$ cat src/rtl/alu_op_controller_if.sv
// Request, ALU and response signals between the instruction/control logic,
// the operation controller and the combinational ALU.
interface alu_op_controller_if #(
    parameter int unsigned WIDTH = 8
);
    localparam int unsigned OP_W  = 3;
    localparam int unsigned CNT_W = 8;

    logic             ReqValid;
    logic             ReqReady;
    logic [OP_W-1:0]  ReqOp;
    logic [WIDTH-1:0] ReqA;
    logic [WIDTH-1:0] ReqB;

    logic [OP_W-1:0]  AluSel;
    logic [WIDTH-1:0] AluA;
    logic [WIDTH-1:0] AluB;
    logic [WIDTH-1:0] AluResult;
    logic             AluOverflow;

    logic             RspValid;
    logic             RspReady;
    logic [WIDTH-1:0] RspResult;
    logic             RspOverflow;

    logic             StickyOvf;
    logic             ClrSticky;
    logic [CNT_W-1:0] OpCount;

    // Environment side: requester, ALU and response consumer
    modport master (
        output ReqValid, ReqOp, ReqA, ReqB,
        input  ReqReady,
        input  AluSel, AluA, AluB,
        output AluResult, AluOverflow,
        input  RspValid, RspResult, RspOverflow,
        output RspReady,
        input  StickyOvf, OpCount,
        output ClrSticky
    );

    // Controller side
    modport slave (
        input  ReqValid, ReqOp, ReqA, ReqB,
        output ReqReady,
        output AluSel, AluA, AluB,
        input  AluResult, AluOverflow,
        output RspValid, RspResult, RspOverflow,
        input  RspReady,
        output StickyOvf, OpCount,
        input  ClrSticky
    );
endinterface

$ cat src/rtl/alu_op_controller.sv
// Sequences one ALU operation at a time: launches operands, waits LAT settle
// cycles, captures result and qualified overflow, then holds the response.
module alu_op_controller #(
    parameter int unsigned WIDTH = 8,
    parameter int unsigned LAT   = 1
) (
    input  logic               Clk,
    input  logic               Rst_n,
    alu_op_controller_if.slave bus
);
    localparam int unsigned OP_W  = 3;
    localparam int unsigned OC_W  = 8;
    localparam int unsigned CNT_W = (LAT > 1) ? $clog2(LAT) : 1;
    localparam logic [CNT_W-1:0] CNT_LOAD = CNT_W'(LAT - 1);

    typedef enum logic [1:0] {
        ST_IDLE = 2'd0,
        ST_EXEC = 2'd1,
        ST_RESP = 2'd2
    } state_e;

    state_e           state_q,       state_d;
    logic [CNT_W-1:0] cnt_q,         cnt_d;
    logic             req_ready_q,   req_ready_d;
    logic [OP_W-1:0]  alu_sel_q,     alu_sel_d;
    logic [WIDTH-1:0] alu_a_q,       alu_a_d;
    logic [WIDTH-1:0] alu_b_q,       alu_b_d;
    logic             rsp_valid_q,   rsp_valid_d;
    logic [WIDTH-1:0] rsp_result_q,  rsp_result_d;
    logic             rsp_ovf_q,     rsp_ovf_d;
    logic             sticky_q,      sticky_d;
    logic [OC_W-1:0]  op_count_q,    op_count_d;

    logic             is_arith_c;
    logic             ovf_qual_c;
    logic             capture_c;

    // Overflow mux output is only meaningful for add/sub; mask it otherwise
    assign is_arith_c = (alu_sel_q == 3'b000) || (alu_sel_q == 3'b001);
    assign ovf_qual_c = is_arith_c ? bus.AluOverflow : 1'b0;
    assign capture_c  = (state_q == ST_EXEC) && (cnt_q == '0);

    always_ff @(posedge Clk or negedge Rst_n) begin
        if (!Rst_n) begin
            state_q      <= ST_IDLE;
            cnt_q        <= '0;
            req_ready_q  <= 1'b0;
            alu_sel_q    <= '0;
            alu_a_q      <= '0;
            alu_b_q      <= '0;
            rsp_valid_q  <= 1'b0;
            rsp_result_q <= '0;
            rsp_ovf_q    <= 1'b0;
            sticky_q     <= 1'b0;
            op_count_q   <= '0;
        end else begin
            state_q      <= state_d;
            cnt_q        <= cnt_d;
            req_ready_q  <= req_ready_d;
            alu_sel_q    <= alu_sel_d;
            alu_a_q      <= alu_a_d;
            alu_b_q      <= alu_b_d;
            rsp_valid_q  <= rsp_valid_d;
            rsp_result_q <= rsp_result_d;
            rsp_ovf_q    <= rsp_ovf_d;
            sticky_q     <= sticky_d;
            op_count_q   <= op_count_d;
        end
    end

    always_comb begin
        state_d      = state_q;
        cnt_d        = cnt_q;
        alu_sel_d    = alu_sel_q;
        alu_a_d      = alu_a_q;
        alu_b_d      = alu_b_q;
        rsp_valid_d  = rsp_valid_q;
        rsp_result_d = rsp_result_q;
        rsp_ovf_d    = rsp_ovf_q;
        sticky_d     = sticky_q;
        op_count_d   = op_count_q;

        case (state_q)
            ST_IDLE: begin
                if (bus.ReqValid && req_ready_q) begin
                    alu_sel_d = bus.ReqOp;
                    alu_a_d   = bus.ReqA;
                    alu_b_d   = bus.ReqB;
                    cnt_d     = CNT_LOAD;
                    state_d   = ST_EXEC;
                end
            end
            ST_EXEC: begin
                if (capture_c) begin
                    rsp_result_d = bus.AluResult;
                    rsp_ovf_d    = ovf_qual_c;
                    rsp_valid_d  = 1'b1;
                    state_d      = ST_RESP;
                end else begin
                    cnt_d = cnt_q - CNT_W'(1);
                end
            end
            ST_RESP: begin
                if (bus.RspReady) begin
                    rsp_valid_d = 1'b0;
                    op_count_d  = op_count_q + OC_W'(1);
                    state_d     = ST_IDLE;
                end
            end
            default: state_d = ST_IDLE;
        endcase

        // A captured overflow outranks a simultaneous clear
        if (capture_c && ovf_qual_c) begin
            sticky_d = 1'b1;
        end else if (bus.ClrSticky) begin
            sticky_d = 1'b0;
        end

        req_ready_d = (state_d == ST_IDLE);
    end

    assign bus.ReqReady    = req_ready_q;
    assign bus.AluSel      = alu_sel_q;
    assign bus.AluA        = alu_a_q;
    assign bus.AluB        = alu_b_q;
    assign bus.RspValid    = rsp_valid_q;
    assign bus.RspResult   = rsp_result_q;
    assign bus.RspOverflow = rsp_ovf_q;
    assign bus.StickyOvf   = sticky_q;
    assign bus.OpCount     = op_count_q;

endmodule

$ cat src/flat_wrapper.sv
// flat-port wrapper written by rule: the top's interface ports become plain ports
module alu_op_controller_flat 
#(
    parameter int unsigned WIDTH = 8,
    parameter int unsigned LAT   = 1
)
  (Clk, Rst_n, bus_ReqValid, bus_ReqOp, bus_ReqA, bus_ReqB, bus_ReqReady, bus_AluSel, bus_AluA, bus_AluB, bus_AluResult, bus_AluOverflow, bus_RspValid, bus_RspResult, bus_RspOverflow, bus_RspReady, bus_StickyOvf, bus_OpCount, bus_ClrSticky);
  alu_op_controller_if #(.WIDTH(WIDTH)) bus_i ();
  input  logic Clk;
  input  logic Rst_n;
  input wire logic [$bits(bus_i.ReqValid)-1:0] bus_ReqValid;
  input wire logic [$bits(bus_i.ReqOp)-1:0] bus_ReqOp;
  input wire logic [$bits(bus_i.ReqA)-1:0] bus_ReqA;
  input wire logic [$bits(bus_i.ReqB)-1:0] bus_ReqB;
  output wire logic [$bits(bus_i.ReqReady)-1:0] bus_ReqReady;
  output wire logic [$bits(bus_i.AluSel)-1:0] bus_AluSel;
  output wire logic [$bits(bus_i.AluA)-1:0] bus_AluA;
  output wire logic [$bits(bus_i.AluB)-1:0] bus_AluB;
  input wire logic [$bits(bus_i.AluResult)-1:0] bus_AluResult;
  input wire logic [$bits(bus_i.AluOverflow)-1:0] bus_AluOverflow;
  output wire logic [$bits(bus_i.RspValid)-1:0] bus_RspValid;
  output wire logic [$bits(bus_i.RspResult)-1:0] bus_RspResult;
  output wire logic [$bits(bus_i.RspOverflow)-1:0] bus_RspOverflow;
  input wire logic [$bits(bus_i.RspReady)-1:0] bus_RspReady;
  output wire logic [$bits(bus_i.StickyOvf)-1:0] bus_StickyOvf;
  output wire logic [$bits(bus_i.OpCount)-1:0] bus_OpCount;
  input wire logic [$bits(bus_i.ClrSticky)-1:0] bus_ClrSticky;
  assign bus_i.ReqValid = bus_ReqValid;
  assign bus_i.ReqOp = bus_ReqOp;
  assign bus_i.ReqA = bus_ReqA;
  assign bus_i.ReqB = bus_ReqB;
  assign bus_ReqReady = bus_i.ReqReady;
  assign bus_AluSel = bus_i.AluSel;
  assign bus_AluA = bus_i.AluA;
  assign bus_AluB = bus_i.AluB;
  assign bus_i.AluResult = bus_AluResult;
  assign bus_i.AluOverflow = bus_AluOverflow;
  assign bus_RspValid = bus_i.RspValid;
  assign bus_RspResult = bus_i.RspResult;
  assign bus_RspOverflow = bus_i.RspOverflow;
  assign bus_i.RspReady = bus_RspReady;
  assign bus_StickyOvf = bus_i.StickyOvf;
  assign bus_OpCount = bus_i.OpCount;
  assign bus_i.ClrSticky = bus_ClrSticky;
  alu_op_controller #(.WIDTH(WIDTH), .LAT(LAT)) u_core (.Clk(Clk), .Rst_n(Rst_n), .bus(bus_i));
endmodule
$ cat config.mk
export PLATFORM = ihp-sg13g2
export DESIGN_NAME = alu_op_controller_flat
export DESIGN_NICKNAME = d
export VERILOG_FILES = /design/src/rtl/alu_op_controller_if.sv /design/src/rtl/alu_op_controller.sv /design/src/flat_wrapper.sv
export SDC_FILE = /design/constraint.sdc
export NUM_CORES = 1
export LEC_CHECK = 0
export ABC_AREA = 0
export BUFFER_PORTS_ARGS = -buffer_cell sg13g2_buf_2
export CAP_MARGIN = 20
export CORE_MARGIN = 20
export CORE_UTILIZATION = 30
export CTS_CLUSTER_DIAMETER = 50
export DETAILED_ROUTE_END_ITERATION = 16
export MAX_ROUTING_LAYER = Metal4
export PLACE_DENSITY = 0.57
export SLEW_MARGIN = 10
export SYNTH_ARGS = -nofsm -noshare
export SYNTH_HDL_FRONTEND = slang
export SYNTH_SLANG_ARGS = --single-unit
$ cat constraint.sdc
create_clock -name Clk -period 1.2 [get_ports Clk]
set_input_delay 0.06 -clock Clk [delete_from_list [all_inputs] [get_ports Clk]]
set_output_delay 0.06 -clock Clk [all_outputs]
set_load 0.005 [all_outputs]
==> results of run 1 <==
registers in the layout, indices dropped and copies added (netlist names):
register and flops:
u_core.bus.ReqReady 1, u_core.bus.OpCount 8, u_core.state_q 2, u_core.bus.AluB 8
u_core.bus.RspOverflow 1, u_core.bus.AluSel 3, u_core.bus.AluA 8, u_core.bus.RspResult 8
u_core.bus.StickyOvf 1, u_core.bus.RspValid 1, u_core.cnt_q 1
power by group:
part / switching (uW) / internal (uW) / total [uW]
clock network: 322 / 291 / 613
registers: 240 / 2770 / 3010
logic: 512 / 813 / 1330
metal layers:
metal / up-vias / GRT usage / wire (um)
Metal5: - / - / 0
Metal2: 525 / 0.1280 / 3871
Metal4: 0 / 0 / 0
Metal1: 640 / - / -
Metal3: 0 / 0.06401 / 2591
critical path, cell delays in order (launching register included):
cell and delay (ps):
dfrbpq_1 230, nand3b_1 340, nor4_2 210, xor2_1 120
repair_timing:
action	in CTS	in global routing
endpoints found under the hold margin	0	6
setup endpoints to repair	0	0
hold buffers	0	6
per-stage QoR:
stage	setup slack, ps	cell area, um^2	hold WS, ps	cells	total power, uW
after floorplan	377.5	3101	157.0	118	3728
after global placement	173.4	3785	248.5	199	4377
after detailed placement	163.6	3785	249.8	199	4387
after CTS	156.5	3948	3.027	214	5019
after global routing	52.76	4046	2.834	220	5241
final	170.3	4046	20.78	220	4948
cell type report:
type,instances,area share
multi-input cells,66,0.2332
clock buffers,9,0.03229
clock inverters,6,0.008072
flip-flops and latches,42,0.5085
repair buffers,90,0.2085
inverters,7,0.009417
cell families (layout without fill, tap and decap cells):
logic type	Yosys count	count (layout)	synth area share
buffers and inverters	10	112	0.03218
AND/OR/NAND/NOR	27	27	0.09362
XOR/XNOR	8	8	0.03745
flip-flops	42	42	0.6635
multiplexers	27	27	0.1592
AO/OA/AOI/OAI	4	4	0.01404
layout by cell type, fill, tap and decap left out, types with 2 or more instances in the layout:
cell / count
inv_1: 13
nand2b_1: 5
buf_1: 9
nor2_1: 2
buf_4: 9
dfrbpq_1: 42
dlygate4sd3_1: 6
mux2_2: 2
nor3_1: 6
nand2_1: 4
mux2_1: 25
xnor2_1: 4
xor2_1: 4
buf_2: 75
nor4_2: 3
a21o_1: 2
o21ai_1: 2
path summary, 6_finish.rpt:
path	startpoint	end	slack, ps	cells after the start
worst max-delay path	u_core.state_q[1]$_DFF_PN0_	u_core.bus.OpCount[7]$_DFFE_PN0P_	170	3
worst min-delay path	bus_ReqB[0]	u_core.bus.AluB[0]$_DFFE_PN0P_	20	2
worst max register to register	u_core.state_q[1]$_DFF_PN0_	u_core.bus.OpCount[7]$_DFFE_PN0P_	170	3
worst min register to register	u_core.bus.OpCount[7]$_DFFE_PN0P_	u_core.bus.OpCount[7]$_DFFE_PN0P_	280	1
max in group asynchronous	Rst_n	u_core.bus.AluB[6]$_DFFE_PN0P_	750	3
min in group asynchronous	Rst_n	u_core.bus.AluB[1]$_DFFE_PN0P_	80	1
==> results.md, run 1 <==
* Total routed wirelength at 6462 um
* Yosys top cell by area: dfrbpq_1
* Cts bufs inserted at 9
* CTS sink count at 42
* Top-Level Pins at 72
* # Taps at 0
* Largest net degree at the start of global routing at 9
* Max-cap violation count at 0
* Syn-to-layout area delta at 30.49%
* DP Wirelength at 4995 um
* Synth top cells by count: dfrbpq_1, mux2_1, inv_1, nor3_1, nand2b_1
* Critical path class: reg2reg
* Vias in the first global route at 1312
* Final Critical Period at 1030 ps
* Most numerous cell in the Yosys netlist: dfrbpq_1
* Crit path required time at 1300 ps
* CTS tree: done
* # DRC at 0
* Measured slew at the worst slew-check pin at 367.7 ps
* H-tree depth at 3
* Register area share after synthesis at 0.6635
* Final GP Congestion at 0.6181
* Ratio of cells with drive above 1 in the final layout at 0.4182
* Net Count, Synth at 151
* Die Wd at 141.7 um
* Global-route wire length before repair at 9525 um
* Hold WC Path Type: in2reg
* Cell count after synthesis at 118
* DRT antenna net count at 0
* Total congestion overflow at 0
* Primary FF master, synth: dfrbpq_1
* Gr usage total at 0.06401
* Dominant cells by area after synthesis: dfrbpq_1, mux2_1, nor4_2
* CP Max Fanout at 8
* Postcts setup bufs at 0
* Worst slew margin at 0.8534
* Routed vias at 1165
* Pre-Repair DR Iteration Count at 4
* # fillers at 621
* N_diodes at 0
* Chip height at 141.7 um
* Max-slew violations at 0
* Initial antenna violation count at 0
* Syn_area_per_cell at 26.28 um^2
* Clock latency at the later pin of the worst-skew pair at 230 ps
* Final period utilization at 0.8581
* Worst Skew at 6.827 ps
* RSZ-0062 raised after global routing: false
* Final-stage net count at 249
* CP arrival at 1130 ps
* Multi-input gate area at 943.5 um^2
* #FFs+latches synth at 42
* Row count at 26
* Clock Tree Buf Depth at 2
* VDD IR max at 9.939 mV
* F_max at 971.2 MHz
* Starting Density at 0.3115
* Yosys warning count at 1
* DIE AREA at 20070 um^2
* Worst setup SP type: register
* Core Area at 9954 um^2
* Static leakage power at 0.3922 uW
* Final setup fails at 0
* Avg WL per Cell at 29.37 um
* Final TNS setup at 0 ps
* I/O Buffers at 71
* Status: finished, final reports clean
* Initial DRC Count at 47
* Post-Syn Area at 3101 um^2
* Routed vias/inst at 5.295
* Pins over their fanout limit at 0
* Reg area at 2058 um^2
* Layout Utilization at 0.4065
* Number of distinct library cells after synthesis at 22
* Root buf cell: buf_4
* Gates resized, CTS repair at 0
* Post-synth top area share at 0.6635
* Power Density at 1223 nW/um^2
* Critical Path Sink Type: register
* Hold Vio Cnt, Final at 0
* Clock transition at path regs at 50 ps
No activity file was read; power rests on OpenSTA's default activity.
==> run 2: changes to the inputs <==
Settings changed: CORE_UTILIZATION 30 to 53, PLACE_DENSITY 0.57 to 0.91, REMOVE_ABC_BUFFERS set to 1.
==> results.md, run 2 (synthesis results as in run 1) <==
* N_diodes at 0 (unchanged)
* Clock latency at the later pin of the worst-skew pair at 220 ps (was 230 ps)
* CP Max Fanout at 7 (was 8)
* Final GP Congestion at 0.7318 (was 0.6181)
* # fillers at 238 (was 621)
* Worst Skew at 3.056 ps (was 6.827 ps)
* Syn-to-layout area delta at 26.92% (was 30.49%)
* # Taps at 0 (unchanged)
* F_max at 976.7 MHz (was 971.2 MHz)
* Setup slack at placement at 192.6 ps (was 163.6 ps)
* DIE AREA at 13570 um^2 (was 20070 um^2)
* RSZ-0062 raised after global routing: false (unchanged)
* Clock transition at path regs at 50 ps (about the same)
* Max-slew violations at 0 (unchanged)
* Hold WC Path Type: in2reg (unchanged)
* Pre-Repair DR Iteration Count at 4 (unchanged)
* Routed vias at 1141 (was 1165)
* Chip height at 116.5 um (was 141.7 um)
* Clock Tree Buf Depth at 2 (unchanged)
* Vias in the first global route at 1326 (was 1312)
* Pins over their fanout limit at 0 (unchanged)
* Multi-input gate area at 943.5 um^2 (unchanged)
* Core Area at 5481 um^2 (was 9954 um^2)
* Final-stage net count at 242 (was 249)
* Postcts setup bufs at 0 (unchanged)
* Commonest cells after routing, fill and taps aside: buf_2, dfrbpq_1, mux2_1 (unchanged)
* Gr usage total at 0.08730 (was 0.06401)
* Final period utilization at 0.8532 (was 0.8581)
* Initial antenna violation count at 0 (unchanged)
* Total routed wirelength at 5996 um (was 6462 um)
* Initial DRC Count at 48 (was 47)
* Top-Level Pins at 72 (unchanged)
* Hold-critical path depth at 2 (unchanged)
* Critical path class: reg2reg (unchanged)
* Hold Vio Cnt, Final at 0 (unchanged)
* Starting Density at 0.5657 (was 0.3115)
* # DRC at 0 (unchanged)
* Final Critical Period at 1024 ps (was 1030 ps)
* Max-cap violation count at 0 (unchanged)
* Routed vias/inst at 5.357 (was 5.295)
* Gates resized, CTS repair at 0 (unchanged)
* Reg2reg path depth at 3 (unchanged)
* Worst slew margin at 0.8696 (was 0.8534)
* DRT antenna net count at 0 (unchanged)
* Power Density at 1252 nW/um^2 (was 1223 nW/um^2)
* Worst setup SP type: register (unchanged)
* H-tree depth at 3 (unchanged)
* Total congestion overflow at 0 (unchanged)
* Ratio of cells with drive above 1 in the final layout at 0.4178 (was 0.4182)
* Die Wd at 116.5 um (was 141.7 um)
* Final worst slack at 176.1 ps (was 170.3 ps)
* Cts bufs inserted at 9 (unchanged)
* Number of hold buffers added after CTS at 0 (unchanged)
* Root buf cell: buf_4 (unchanged)
* I/O Buffers at 71 (unchanged)
* Critical Path Sink Type: register (unchanged)
* Measured slew at the worst slew-check pin at 327.1 ps (was 367.7 ps)
* Crit path required time at 1300 ps (about the same)
* Final TNS setup at 0 ps (unchanged)
* Static leakage power at 0.1248 uW (was 0.3922 uW)
* Largest net degree at the start of global routing at 9 (unchanged)
* Final setup fails at 0 (unchanged)
* VDD IR max at 7.795 mV (was 9.939 mV)
* CTS tree: done (unchanged)
* Reg area at 2058 um^2 (unchanged)
* Global-route wire length before repair at 9093 um (was 9525 um)
* CP arrival at 1130 ps (about the same)
* R2R Setup Slk at 180 ps (was 170 ps)
* Commonest non-fill, non-tap cell in the layout: buf_2 (unchanged)
* Avg WL per Cell at 28.15 um (was 29.37 um)
* Row count at 19 (was 26)
* Status: finished, final reports clean (unchanged)
* DP Wirelength at 4967 um (was 4995 um)
* CTS sink count at 42 (unchanged)
-- run 2: changes by cell type in the layout (fill, tap and decap cells not counted), sizes merged --
cell,before,now
dlygate4sd3,6,0
buf,93,92
-- run 2: power breakdown --
group	internal (uW)	switching, uW
sequential	2770	256
combinational	797	498
clock	290	314
total	3860	1070
-- run 2: critical path: stages, from the launching register on --
cell and delay, ps:
dfrbpq_1 240, nand3b_1 320, nor4_2 220, xor2_1 130
-- run 2: routing by layer --
layer / routed length, um / global-route usage
Metal2: 3257 / 0.1540
Metal3: 2683 / 0.1027
Metal4: 55 / 0
Metal5: 0 / -
-- run 2: path summary, 6_finish.rpt --
check | to | startpoint
min in group asynchronous | u_core.bus.AluSel[1]$_DFFE_PN0P_ | Rst_n
max in group asynchronous | u_core.bus.RspResult[0]$_DFFE_PN0P_ | Rst_n
worst max-delay path | u_core.bus.OpCount[7]$_DFFE_PN0P_ | u_core.state_q[1]$_DFF_PN0_
worst min-delay path | u_core.bus.RspResult[4]$_DFFE_PN0P_ | bus_AluResult[4]
worst min register to register | u_core.bus.OpCount[7]$_DFFE_PN0P_ | u_core.bus.OpCount[7]$_DFFE_PN0P_
worst max register to register | u_core.bus.OpCount[7]$_DFFE_PN0P_ | u_core.state_q[1]$_DFF_PN0_
-- run 2: final cells by class --
type                    count  area share
clock inverters             6    0.008299
clock buffers               9     0.03320
repair buffers             83      0.1863
flip-flops and latches     42      0.5228
multi-input cells          66      0.2397
inverters                   7    0.009682
-- run 2: metrics by stage --
step           hold slack [ps]  power, uW  cell area, um^2    util  instances
6_report                 21.47       4925             3935  0.7180        213
3_5_place_dp             249.6       4382             3772  0.6882        198
5_1_grt                  3.300       5177             3935  0.7180        213
2_1_floorplan            157.0       3674             3039       -        115
4_1_cts                  15.07       4981             3935  0.7180        213
3_3_place_gp             248.3       4310             3772  0.6882        198
==> run 3: changes to the inputs <==
==> constraint.sdc (replaced) <==
create_clock -name Clk -period 1.2 [get_ports Clk]
set_input_delay 0.24 -clock Clk [delete_from_list [all_inputs] [get_ports Clk]]
set_output_delay 0.24 -clock Clk [all_outputs]
set_load 0.005 [all_outputs]
==> results.md, run 3 (synthesis results as in run 1) <==
* N_diodes at 0 (unchanged)
* Final Critical Period at 976.8 ps (was 1024 ps)
* Final setup fails at 0 (unchanged)
* Syn-to-layout area delta at 26.68% (was 26.92%)
* Critical path class: reg2reg (unchanged)
* Reg area at 2058 um^2 (unchanged)
* Static leakage power at 0.1247 uW (was 0.1248 uW)
* F_max at 1024 MHz (was 976.7 MHz)
* Hold WC Path Type: in2reg (unchanged)
* Worst Path Buf+Inv at 1 (was 0)
* Power Density at 1255 nW/um^2 (was 1252 nW/um^2)
* Max stage delay on crit path at 230 ps (was 320 ps)
* Final TNS setup at 0 ps (unchanged)
* Global-route wire length before repair at 9007 um (was 9093 um)
* Pint at 3859 uW (was 3857 uW)
* Part of the power in registers at 0.614 (about the same)
* CP top delay family: simple AND/OR/NAND/NOR gates (unchanged)
* Status: finished, final reports clean (unchanged)
* Logic pwr share at 0.264 (was 0.263)
* Crit path required time at 1290 ps (was 1300 ps)
* Multi-input gate area at 943.5 um^2 (unchanged)
* Metal2 WL at 3320 um (was 3257 um)
* Hold Vio Cnt, Final at 0 (unchanged)
* Max-slew violations at 0 (unchanged)
* Routed vias at 1122 (was 1141)
* Gr usage total at 0.08751 (was 0.08730)
* # fillers at 238 (unchanged)
* Chip height at 116.5 um (unchanged)
* Clock Tree Buf Depth at 2 (unchanged)
* Worst Skew at 3.446 ps (was 3.056 ps)
* DRT antenna net count at 0 (unchanged)
* Switching share of power at 0.2173 (was 0.2168)
* Metal3 Wirelength at 2642 um (was 2683 um)
* Critical-path top delay cell: dfrbpq_1 (was nand3b_1)
* CP Max Fanout at 8 (was 7)
* Pins over their fanout limit at 0 (unchanged)
* Root buf cell: buf_4 (unchanged)
* Final-stage net count at 241 (was 242)
* Pre-Repair DR Iteration Count at 4 (unchanged)
* Design Power at 4931 uW (was 4925 uW)
* Final period utilization at 0.8140 (was 0.8532)
* Core Area at 5481 um^2 (unchanged)
* Initial DRC Count at 55 (was 48)
* Total congestion overflow at 0 (unchanged)
* Gates resized, CTS repair at 0 (unchanged)
* Initial antenna violation count at 0 (unchanged)
* Clk pwr share at 0.122 (was 0.123)
* Routed vias/inst at 5.292 (was 5.357)
* Max-cap violation count at 0 (unchanged)
* CTS sink count at 42 (unchanged)
* Metal4 wire len at 28 um (was 55 um)
* Vias in the first global route at 1324 (was 1326)
* DIE AREA at 13570 um^2 (unchanged)
* Ratio of cells with drive above 1 in the final layout at 0.4198 (was 0.4178)
* Final worst slack at 223.2 ps (was 176.1 ps)
* # DRC at 0 (unchanged)
* DP Wirelength at 4852 um (was 4967 um)
* Postcts setup bufs at 0 (unchanged)
* VDD IR max at 9.499 mV (was 7.795 mV)
* I/O Buffers at 71 (unchanged)
* # Taps at 0 (unchanged)
* Measured slew at the worst slew-check pin at 259.0 ps (was 327.1 ps)
* CTS tree: done (unchanged)
* Cts bufs inserted at 9 (unchanged)
* Die Wd at 116.5 um (unchanged)
* Clock latency at the later pin of the worst-skew pair at 220 ps (about the same)
* Worst slew margin at 0.8967 (was 0.8696)
* Starting Density at 0.5657 (unchanged)
* Setup slack at placement at 133.4 ps (was 192.6 ps)
* Largest net degree at the start of global routing at 9 (unchanged)
* Total routed wirelength at 5991 um (was 5996 um)
* Top-Level Pins at 72 (unchanged)
* CP arrival at 1070 ps (was 1130 ps)
* Row count at 19 (unchanged)
* Critical Path Sink Type: register (unchanged)
* Final GP Congestion at 0.7175 (was 0.7318)
* Commonest cells after routing, fill and taps aside: buf_2, dfrbpq_1, mux2_1 (unchanged)
* Avg WL per Cell at 28.26 um (was 28.15 um)
* Commonest non-fill, non-tap cell in the layout: buf_2 (unchanged)
* RSZ-0062 raised after global routing: false (unchanged)
* Sw Pwr at 1072 uW (was 1068 uW)
* WHS at 202.6 ps (was 21.47 ps)
* Number of hold buffers added after CTS at 0 (unchanged)
* Clock transition at path regs at 40 ps (was 50 ps)
* H-tree depth at 3 (unchanged)
* Worst path cell trace: nand3b_1 -> buf_1 -> nor3_1 -> xnor2_1 (was nand3b_1 -> nor4_2 -> xor2_1)
* Worst setup SP type: register (unchanged)
-- run 3: through the flow --
| stage | util | instances | instance area, um^2 |
|---|---|---|---|
| floorplan | - | 115 | 3039 |
| global placement | 0.6869 | 197 | 3765 |
| detailed placement | 0.6869 | 197 | 3765 |
| CTS | 0.7167 | 212 | 3928 |
| global route | 0.7167 | 212 | 3928 |
| finish | 0.7167 | 212 | 3928 |
-- run 3: power groups by stage --
stage / registers (uW) / clock network [uW] / logic, uW
floorplan: 3010 / 0 / 660
global route: 3080 / 669 / 1420
CTS: 3040 / 614 / 1330
finish: 3030 / 601 / 1300
detailed placement: 3050 / 0 / 1330
global placement: 3030 / 0 / 1280
-- run 3: per-layer routing --
layer,vias up,part of all wire,GRT usage
Metal5,-,0,-
Metal4,0,0.0047,0
Metal3,6,0.44,0.1022
Metal2,493,0.55,0.1554
Metal1,623,-,-
-- run 3: cell type report --
| cell class | count | share of cell area |
|---|---|---|
| sequential | 42 | 0.5238 |
| inverter | 7 | 0.009700 |
| multi-input combinational | 66 | 0.2402 |
| clock inverter | 6 | 0.008314 |
| clock buffer | 9 | 0.03326 |
| timing repair buffer | 82 | 0.1848 |
-- run 3: worst paths after layout --
kind | start | to | slack [ps] | cells past startpoint
setup / recovery | u_core.state_q[0]$_DFF_PN0_ | u_core.bus.OpCount[5]$_DFFE_PN0P_ | 220 | 4
hold / removal | bus_AluResult[1] | u_core.bus.RspResult[1]$_DFFE_PN0P_ | 200 | 2
setup reg to reg | u_core.state_q[0]$_DFF_PN0_ | u_core.bus.OpCount[5]$_DFFE_PN0P_ | 220 | 4
hold reg to reg | u_core.bus.OpCount[7]$_DFFE_PN0P_ | u_core.bus.OpCount[7]$_DFFE_PN0P_ | 290 | 1
max in group asynchronous | Rst_n | u_core.bus.AluA[3]$_DFFE_PN0P_ | 660 | 2
min in group asynchronous | Rst_n | u_core.bus.StickyOvf$_DFFE_PN0P_ | 250 | 1
